[src/rtl/shift_unit_seq_if.sv]
// Request/response bundle between the control unit (master) and the shift unit (slave).
interface shift_unit_seq_if #(
  parameter int unsigned WIDTH = 32
);
  localparam int unsigned SW = $clog2(WIDTH);

  logic             start;
  logic [2:0]       op;
  logic [WIDTH-1:0] Ra;
  logic [SW-1:0]    shift_amt;
  logic             busy;
  logic             done;
  logic [WIDTH-1:0] result;
  logic             illegal;

  modport master (
    output start, op, Ra, shift_amt,
    input  busy, done, result, illegal
  );

  modport slave (
    input  start, op, Ra, shift_amt,
    output busy, done, result, illegal
  );
endinterface

[src/rtl/shift_unit_seq.sv]
// Multi-cycle shift/rotate unit: moves at most STEP bit positions per clock,
// start/busy/done handshake, result and illegal flag held until the next completion.
module shift_unit_seq #(
  parameter int unsigned WIDTH = 32,
  parameter int unsigned STEP  = 4
) (
  input logic             clock,
  input logic             clear,
  shift_unit_seq_if.slave bus
);
  localparam int unsigned SW = $clog2(WIDTH);
  localparam logic [SW-1:0] StepV = SW'(STEP);
  localparam logic [SW:0]   WidthV = (SW+1)'(WIDTH);

  typedef enum logic [1:0] {StIdle, StBusy, StDone} state_e;

  state_e           state_q, state_d;
  logic [WIDTH-1:0] acc_q, acc_d;
  logic [SW-1:0]    remaining_q, remaining_d;
  logic [2:0]       op_q, op_d;
  logic             sign_q, sign_d;
  logic             illegal_q, illegal_d;
  logic [WIDTH-1:0] result_q, result_d;
  logic             illegal_out_q, illegal_out_d;
  logic             busy_q, busy_d;
  logic             done_q, done_d;

  logic [SW-1:0]    n;
  logic [SW:0]      nb;
  logic [WIDTH-1:0] step_val;

  // One step of the selected operation by n = min(remaining, STEP) positions.
  always_comb begin
    n  = (remaining_q < StepV) ? remaining_q : StepV;
    // Complementary distance for the wrap-around half of a rotate; only used when n != 0.
    nb = WidthV - {1'b0, n};
    case (op_q)
      3'd0:    step_val = (acc_q << n) | (acc_q >> nb);
      3'd1:    step_val = (acc_q >> n) | (acc_q << nb);
      3'd2:    step_val = acc_q << n;
      3'd3:    step_val = acc_q >> n;
      // SHRA fills with the sign captured at start, not the current acc MSB.
      default: step_val = (acc_q >> n) |
                          ({WIDTH{sign_q}} & ~({WIDTH{1'b1}} >> n));
    endcase
  end

  // Next-state and next-output computation for the IDLE/BUSY/DONE sequencer.
  always_comb begin
    state_d       = state_q;
    acc_d         = acc_q;
    remaining_d   = remaining_q;
    op_d          = op_q;
    sign_d        = sign_q;
    illegal_d     = illegal_q;
    result_d      = result_q;
    illegal_out_d = illegal_out_q;

    unique case (state_q)
      StIdle, StDone: begin
        if (bus.start) begin
          state_d = StBusy;
          acc_d   = bus.Ra;
          op_d    = bus.op;
          sign_d  = bus.Ra[WIDTH-1];
          if (bus.op > 3'd4) begin
            remaining_d = '0;
            illegal_d   = 1'b1;
          end else begin
            remaining_d = bus.shift_amt;
            illegal_d   = 1'b0;
          end
        end else begin
          state_d = StIdle;
        end
      end
      StBusy: begin
        if (remaining_q != '0) begin
          acc_d       = step_val;
          remaining_d = remaining_q - n;
        end else begin
          state_d       = StDone;
          result_d      = acc_q;
          illegal_out_d = illegal_q;
        end
      end
      default: state_d = StIdle;
    endcase

    // Handshake outputs are decoded from the next state so they can be registered.
    busy_d = (state_d == StBusy);
    done_d = (state_d == StDone);
  end

  // State and output registers with synchronous clear.
  always_ff @(posedge clock) begin
    if (clear) begin
      state_q       <= StIdle;
      acc_q         <= '0;
      remaining_q   <= '0;
      op_q          <= '0;
      sign_q        <= 1'b0;
      illegal_q     <= 1'b0;
      result_q      <= '0;
      illegal_out_q <= 1'b0;
      busy_q        <= 1'b0;
      done_q        <= 1'b0;
    end else begin
      state_q       <= state_d;
      acc_q         <= acc_d;
      remaining_q   <= remaining_d;
      op_q          <= op_d;
      sign_q        <= sign_d;
      illegal_q     <= illegal_d;
      result_q      <= result_d;
      illegal_out_q <= illegal_out_d;
      busy_q        <= busy_d;
      done_q        <= done_d;
    end
  end

  assign bus.busy    = busy_q;
  assign bus.done    = done_q;
  assign bus.result  = result_q;
  assign bus.illegal = illegal_out_q;
endmodule
[src/flat_wrapper.sv]
// flat-port wrapper written by rule: the top's interface ports become plain ports
module shift_unit_seq_flat 
#(
  parameter int unsigned WIDTH = 32,
  parameter int unsigned STEP  = 4
)
  (clock, clear, bus_start, bus_op, bus_Ra, bus_shift_amt, bus_busy, bus_done, bus_result, bus_illegal);
  shift_unit_seq_if #(.WIDTH(WIDTH)) bus_i ();
  input logic clock;
  input logic clear;
  input wire logic [$bits(bus_i.start)-1:0] bus_start;
  input wire logic [$bits(bus_i.op)-1:0] bus_op;
  input wire logic [$bits(bus_i.Ra)-1:0] bus_Ra;
  input wire logic [$bits(bus_i.shift_amt)-1:0] bus_shift_amt;
  output wire logic [$bits(bus_i.busy)-1:0] bus_busy;
  output wire logic [$bits(bus_i.done)-1:0] bus_done;
  output wire logic [$bits(bus_i.result)-1:0] bus_result;
  output wire logic [$bits(bus_i.illegal)-1:0] bus_illegal;
  assign bus_i.start = bus_start;
  assign bus_i.op = bus_op;
  assign bus_i.Ra = bus_Ra;
  assign bus_i.shift_amt = bus_shift_amt;
  assign bus_busy = bus_i.busy;
  assign bus_done = bus_i.done;
  assign bus_result = bus_i.result;
  assign bus_illegal = bus_i.illegal;
  shift_unit_seq #(.WIDTH(WIDTH), .STEP(STEP)) u_core (.clock(clock), .clear(clear), .bus(bus_i));
endmodule
[config.mk]
export PLATFORM = ihp-sg13g2
export DESIGN_NAME = shift_unit_seq_flat
export DESIGN_NICKNAME = d
export VERILOG_FILES = /design/src/rtl/shift_unit_seq_if.sv /design/src/rtl/shift_unit_seq.sv /design/src/flat_wrapper.sv
export SDC_FILE = /design/constraint.sdc
export NUM_CORES = 1
export LEC_CHECK = 0
export BUFFER_PORTS_ARGS = -buffer_cell sg13g2_buf_2
export CAP_MARGIN = 40
export CELL_PAD_IN_SITES_DETAIL_PLACEMENT = 1
export CELL_PAD_IN_SITES_GLOBAL_PLACEMENT = 1
export CORE_MARGIN = 20
export CORE_UTILIZATION = 47
export CTS_CLUSTER_DIAMETER = 60
export DETAILED_ROUTE_END_ITERATION = 7
export PLACE_DENSITY_LB_ADDON = 0.1
export REMOVE_ABC_BUFFERS = 1
export SKIP_CTS_REPAIR_TIMING = 1
export SYNTH_ARGS = -nofsm -noshare
export SYNTH_HDL_FRONTEND = slang
export SYNTH_SLANG_ARGS = --single-unit
[constraint.sdc]
create_clock -name clock -period 1.9 [get_ports clock]
set_input_delay 0.38 -clock clock [delete_from_list [all_inputs] [get_ports clock]]
set_output_delay 0.38 -clock clock [all_outputs]
set_load 0.005 [all_outputs]
* Yosys cells after proc, flatten, opt, wreduce, memory -nomap -nowiden
Index checks and enable logic that the tools add are counted.
** Word-level totals
- Flip-flop bits (word level) :: 79
- Input port bits :: 43
- Output and inout port bits :: 35
** Cells by class
- Add/sub/neg operators :: 2
- $lt $le $gt $ge :: 2
- Eq/ne operators :: 9
- Shifts and indexed selects :: 5
- Muxes and demuxes :: 13
- Bitwise gates (word level) :: 6
- Reduce and logical (&&, ||, !) cells :: 8
** Operator list (number)
- 32-bit one-hot mux with 4 select lines :: 1
- 32-bit OR :: 3
- 32-bit two-way mux :: 2
- 32-bit one-hot mux with 2 select lines :: 1
- 32-bit AND :: 1
- 32-bit inverter :: 1
- 32-bit by 5-bit << shifter with 32-bit output :: 1
- 32-bit by 6-bit << shifter with 32-bit output :: 1
- 32-bit by 5-bit >> shifter with 32-bit output :: 1
- 32-bit by 5-bit >> shifter with 32-bit output, first input constant :: 1
- 32-bit by 6-bit >> shifter with 32-bit output :: 1
- 5-bit two-way mux :: 4
- 5-bit one-hot mux with 2 select lines :: 1
- 3-bit by 2-bit == test with 1-bit output, second input constant :: 2
- 6-bit by 5-bit subtractor with 6-bit output, first input constant :: 1
- 5-bit by 3-bit less-than comparator with 1-bit output, second input constant :: 1
- 5-bit nonzero test :: 1
- 5-bit subtractor :: 1
- 2-bit by 1-bit == test with 1-bit output, second input constant :: 2
- 2-bit == test, second input constant :: 2
- 2-bit one-hot mux with 2 select lines :: 1
- 2-bit AND reduction :: 2
- 3-bit by 1-bit == test with 1-bit output, second input constant :: 1
- 3-bit > comparator, second input constant :: 1
- 10 further kinds :: 11

* Depth between registers and ports, before layout
Gate-level depths: netlist of run 1.
- Word-level depth :: 9
- Mapped depth :: 12
- Depth with buffers taken out :: 7

* Worst setup path before layout of run 1
No wires, ideal clock.
- Kind :: reg2reg
- From :: register u_core.remaining_q[2]
- To :: register u_core.acc_q[20]
- Arrival :: 1.256 ns
- Slack :: 0.525 ns
- Stages on the path, launching flop included :: 11
- Path buffers :: 4
- Cell sequence :: dfrbpq_1 -> buf_16 -> or3_1 -> buf_4 -> nor2_2 -> buf_8 -> buf_8 -> mux2_1 -> a221oi_1 -> a221oi_1 -> a21o_1
** Between the ends
- Cells in the longest elaborated chain, start to end :: 9
- Elaborated cells between the ends (all ways) :: 19
- Those cells by class :: add/sub: 1; order compare: 1; eq/ne: 1; shift: 5; mux: 4; bitwise: 5; reduce/logical: 2
** Ends and longest elaborated chain
- start, declared :: RTL line shift_unit_seq.sv:19 : logic [SW-1:0] remaining_q, remaining_d;
- start signal, assigned :: RTL line shift_unit_seq.sv:111 : remaining_q <= remaining_d;
- parallel branches: the longest is 9 deep, another holds 6-bit by 5-bit subtractor with 6-bit output
- end signal, assigned :: RTL line shift_unit_seq.sv:99 : acc_q <= '0;
- end signal, assigned :: RTL line shift_unit_seq.sv:110 : acc_q <= acc_d;
- end, declared :: RTL line shift_unit_seq.sv:18 : logic [WIDTH-1:0] acc_q, acc_d;
Parallel ways; which one is timed is not known. The select of a mux whose other input is x is not followed.
A chain may end at the register's enable or synchronous reset.

* Final worst setup path of run 1
- From :: register u_core.remaining_q[2]
- To :: register u_core.acc_q[10]
Same word-level chain as after synthesis.

==> impl_results.md, run 1 <==
* Overall Power at 5.38 mW
* Crit-path cells: nor3_2 -> nand2_1 -> buf_1 -> mux2_1 -> a221oi_1 -> a21oi_1 -> a21o_1
* Post-route clock period utilization at 91.2%
* Crit path max-delay family: simple AND/OR/NAND/NOR gates
* Initial Util at 48.8%
* Worst path bufs/invs at 1
* Clock sink count at 77
* Lkg Pwr at 602 nW
* Full die area at 38,700 µm²
* Core area at 23,700 µm²
* DP HPWL at 26,500 µm
* Cell Rows at 40
* Vias in the first global route at 7,125
* Cts bufs inserted at 17
* Final Non-Filler Cells at 1,002
* Worst path max stage delay at 0.27 ns
* Slew Limit Headroom at 79.9%
* Ratio of cells with drive above 1 in the final layout at 12.5%
* Worst-Skew Late Latency at 0.31 ns
* Max VDD drop at 0.00863 V
* Endpoints failing hold at 0
* Crit Path Max Fanout at 8
* Status: finished with violations
* Number of instances in the placed design at 982
* Worst-path clk slew at 0.03 ns
* Die X-Extent at 197 µm
* Post-Syn Instances at 799
* Clock skew at 0.0215 ns
* Synth area leaders: dfrbpq_1 (33%), nand2_1 (8.6%), mux2_1 (7.7%)
* Total number of yosys warnings at 1
* Unrepaired setup endpoints after global routing: false
* Unique masters post-synth at 38
* Dominant synthesized flop cell: dfrbpq_1
* CP Data Required Time at 2.08 ns
* Nets at 1,044
* Tap cells at 0
* Largest net degree at the start of global routing at 17
* DRC errors left at 0
* Synth Cell Area at 11,500 µm²
* Worst Max-Slew Pin Slew at 0.505 ns
* Power per cell area at 399 nW/µm²
* Initial DRT Pass Iterations at 5
* Final wirelength at 33,400 µm
* HP Class: input port to register
* FF+latch area at 3770 µm²
* Via Count at 6,819
* Core Util, Final at 56.9%
* WL/cell at 33.3 µm
* Worst path slowest cell: nor3_2
* Pins Over Slew Limit at 0
* Max-fanout violation count at 1
* Filler cells at 1,702
* GRT Total Usage at 11.6%
* CTS tree: built
* Synth top area share at 32.7%
* Critical Path AT at 1.91 ns
* Routed Antenna Nets at 0
* Routability cong. at 0.532
* Maximum clock frequency at 577 MHz
* Maximum clock path buffer count at 2
* Final setup fails at 0
* # port buffers at 77
* Yosys top cell by area: dfrbpq_1
* Min Tclk post-route at 1.73 ns
* CTS root buf: buf_8
* Avg Inst Size Synth at 14.4 µm²
* Share of the yosys chip area belonging to registers at 32.7%
* Crit. End Element: register
* Commonest cells in the netlist: nand2_1 (136), a21oi_1 (93), dfrbpq_1 (77)
* First-pass GRT wire length at 51,400 µm
* Multi-input logic area at 6500 µm²
* P&R area growth vs syn at 16.7%
* Remaining global-route overflow at 0
* DR iter-0 viols at 408
* Violations in the final reports: max-fanout violations
* # H-tree levels at 4
* Yosys reg bits at 77
* Worst Path Class, Setup: register to register
* CP startpoint kind: register
* Ant diodes at 0
* Max cap viols at 0
* Top-count cell post-synth: nand2_1
* Die H at 197 µm
* Via density at 6.81
* Initial antenna violation count at 0
* Ports at 78
[cells by family after synthesis]
kind of cell	share of synthesized area, %
muxes	13.0
DFF	32.7
xor gates and xnor gates	0.126
AOI/OAI and AO/OA	21.7
other	0.0629
buffers and inverters	10.9
and+or+nand+nor	21.5
[worst paths after layout]
check	start	endpoint	slack, ns	cells past startpoint
worst max-delay path	u_core.remaining_q[2]	u_core.acc_q[10]	0.17	7
worst min-delay path	bus_op[1]	u_core.op_q[1]	0.27	3
worst max register to register	u_core.remaining_q[2]	u_core.acc_q[10]	0.17	7
worst min register to register	u_core.bus.result[20]	u_core.bus.result[20]	0.30	2
[through the flow]
stage	hold slack [ns]	area (µm²)	setup WS, ns	TNS [ns]
6_report	0.266	13500	0.167	0
5_1_grt	0.210	13500	0.0955	0
4_1_cts	0.252	13500	0.216	0
3_5_place_dp	0.291	12700	0.207	0
3_3_place_gp	0.285	12700	0.257	0
2_1_floorplan	0.267	10900	-0.553	-14.69
[cells in the final DEF, fill, tap and decap left out, types with 3 or more instances in the layout]
cell type	n
nand4_1	4
nor2_1	31
a221oi_1	31
and4_1	5
or3_1	3
dfrbpq_1	77
nor3_2	3
nand3_1	30
nor2_2	7
and2_1	19
o21ai_1	75
a21oi_1	93
buf_8	4
buf_16	16
buf_2	87
nor4_1	8
mux2_1	49
and3_1	5
tiehi	77
nor2b_1	6
a22oi_1	25
mux4_1	16
buf_1	122
nand2b_1	12
a21o_1	18
nand2_1	136
or2_1	7
inv_1	15
nor3_1	8
[metal layers]
metal   up-vias  routed length, µm  global-route usage (%)
Metal1     3242                  -                       -
Metal2     3257              16000                    28.4
Metal4        2               2260                   0.560
Metal3      318              15100                    18.6
Metal5        -                 12                       0
[worst register-to-register path, stage by stage (launching register included)]
cell and delay, ns:
dfrbpq_1 0.24, nor3_2 0.27, nand2_1 0.26, buf_1 0.24
mux2_1 0.17, a221oi_1 0.20, a21oi_1 0.12, a21o_1 0.13
[registers in the layout, summed over array words and instances, names as in the netlist]
register	count
u_core.sign_q	1
u_core.op_q	3
u_core.illegal_q	1
u_core.acc_q	32
u_core.bus.result	32
u_core.bus.illegal	1
u_core.bus.done	1
u_core.remaining_q	5
u_core.bus.busy	1
[report_power, final]
part | switching [mW] | internal [mW]
Clock | 0.564 | 1.27
Combinational | 0.692 | 0.426
Sequential | 0.0926 | 2.33
[final cells by class]
type                    count  area share [%]
clock buffers              17            5.57
clock inverters             3           0.121
inverters                  13           0.620
multi-input cells         601            48.3
flip-flops and latches     77            28.0
tie cells                  77            4.15
repair buffers            214            13.2
(Power assumes the default switching activity.)
==> run 2, diff against run 1 <==
==> constraint.sdc (replaced) <==
create_clock -name clock -period 1.9 [get_ports clock]
set_input_delay 0.095 -clock clock [delete_from_list [all_inputs] [get_ports clock]]
set_output_delay 0.095 -clock clock [all_outputs]
set_load 0.005 [all_outputs]
==> run 2 against run 1 <==
The flow still finishes with violations (max-fanout violations). Critical path depth increased by 1. First-iteration DRC count rose by 22%. Utilization is 0.70 points higher. Final area is 1.2% higher. Clock power about the same. Total power up 0.18%. Global-route usage down 0.22 points. Worst setup slack got worse by 0.054 ns. Maximum frequency shrank 3.0%. Critical path type unchanged. Die area unchanged. Sequential cell count stayed put. Sequential share of layout area fell by 0.34 points.
==> impl_results.md, run 2 (synthesis results as in run 1) <==
* Status: finished with violations
* Violations in the final reports: max-fanout violations
* Most frequent cells in the layout: nand2_1 (136), buf_1 (126), a21oi_1 (93)
* Gate power share at 21.0%
* Crit Path Max Fanout at 8
* CTS tree: built
* Net Switching at 1.35 mW
* Switching Fraction at 25.0%
* Fin Setup TNS at 0 ns
* Vias in the first global route at 6,883
* Tap cells at 0
* P&R area growth vs syn at 18.1%
* Max cap viols at 0
* Filler cells at 1,684
* Core Util, Final at 57.6%
* Worst-Skew Late Latency at 0.31 ns
* Crit. End Element: register
* Flop pwr share at 45.1%
* Routed Antenna Nets at 0
* Initial DRT Pass Iterations at 5
* Endpoints failing hold at 0
* Clock skew at 0.0106 ns
* Die H at 197 µm
* Final wirelength at 33,300 µm
* Final Non-Filler Cells at 1,013
* Largest net degree at the start of global routing at 17
* Clock share of power at 33.9%
* Clock sink count at 77
* Unrepaired setup endpoints after global routing: false
* Initial antenna violation count at 0
* Min Tclk post-route at 1.79 ns
* Maximum clock frequency at 560 MHz
* GRT Total Usage at 11.4%
* DR iter-0 viols at 498
* Core area at 23,700 µm²
* Slew Limit Headroom at 82.2%
* Ratio of cells with drive above 1 in the final layout at 12.1%
* Cell Rows at 40
* Worst Path Class, Setup: register to register
* Power per cell area at 395 nW/µm²
* Critical Path AT at 1.96 ns
* Maximum clock path buffer count at 2
* Full die area at 38,700 µm²
* CP Data Required Time at 2.07 ns
* Pins Over Slew Limit at 0
* Final WS setup at 0.113 ns
* Max VDD drop at 0.0120 V
* Die X-Extent at 197 µm
* CTS root buf: buf_8
* Lkg Pwr at 596 nW
* Via density at 6.76
* Post-route clock period utilization at 94.1%
* Remaining global-route overflow at 0
* Via Count at 6,845
* Final setup fails at 0
* Nets at 1,055
* Max-fanout violation count at 1
* CP startpoint kind: register
* Overall Power at 5.38 mW
* Cell internal pwr at 4.04 mW
* Dpl cell area at 12,700 µm²
* Ports at 78
* Worst Hold Slack at 0.0223 ns
* Ant diodes at 0
* Cts bufs inserted at 17
* First-pass GRT wire length at 50,400 µm
* WL/cell at 32.9 µm
* HP Class: input port to register
* Number of instances in the placed design at 979
* # H-tree levels at 4
* Most common cell after layout, fill and taps aside: nand2_1
* # port buffers at 77
* Initial Util at 48.8%
* DRC errors left at 0
* Pre-CTS WS at 0.0625 ns
* Worst Max-Slew Pin Slew at 0.447 ns
* Worst-path clk slew at 0.03 ns
* Design Area, Final at 13,600 µm²
* Routability cong. at 0.528
* DP HPWL at 26,300 µm
==> run 2: power by group through the flow <==
stage	Sequential, mW	Clock, mW	Combinational [mW]
floorplan	2.45	0	0.605
global placement	2.44	0	1.04
detailed placement	2.44	0	1.08
CTS	2.42	1.86	1.08
global route	2.44	1.93	1.22
finish	2.43	1.83	1.13
==> run 2: cell type report <==
class	count	area, µm²	share of cell area (%)
clock inverters	3	16.3	0.120
repair buffers	225	1940	14.2
flip-flops and latches	77	3770	27.7
clock buffers	17	749	5.50
inverters	13	83.5	0.613
multi-input cells	601	6500	47.7
tie cells	77	559	4.10
==> run 2: final timing paths <==
check,start,endpoint,slack [ns],cells past startpoint
worst max-delay path,u_core.remaining_q[3],u_core.acc_q[3],0.11,8
worst min register to register,u_core.bus.result[7],u_core.bus.result[7],0.29,2
worst min-delay path,bus_Ra[13],u_core.acc_q[13],0.02,3
worst max register to register,u_core.remaining_q[3],u_core.acc_q[3],0.11,8
==> run 2: worst max-delay path, cell delays in order, from the launching register on <==
cell	delay, ns
dfrbpq_1	0.25
or3_1	0.27
buf_1	0.16
nor2_1	0.21
buf_1	0.23
nand3_1	0.12
and3_1	0.12
nor4_1	0.19
o21ai_1	0.11
==> run 2: metal layers <==
metal | wire [µm] | GRT usage [%]
Metal2 | 16100 | 27.9
Metal3 | 14800 | 18.1
Metal4 | 2410 | 0.606
Metal5 | 23 | 0
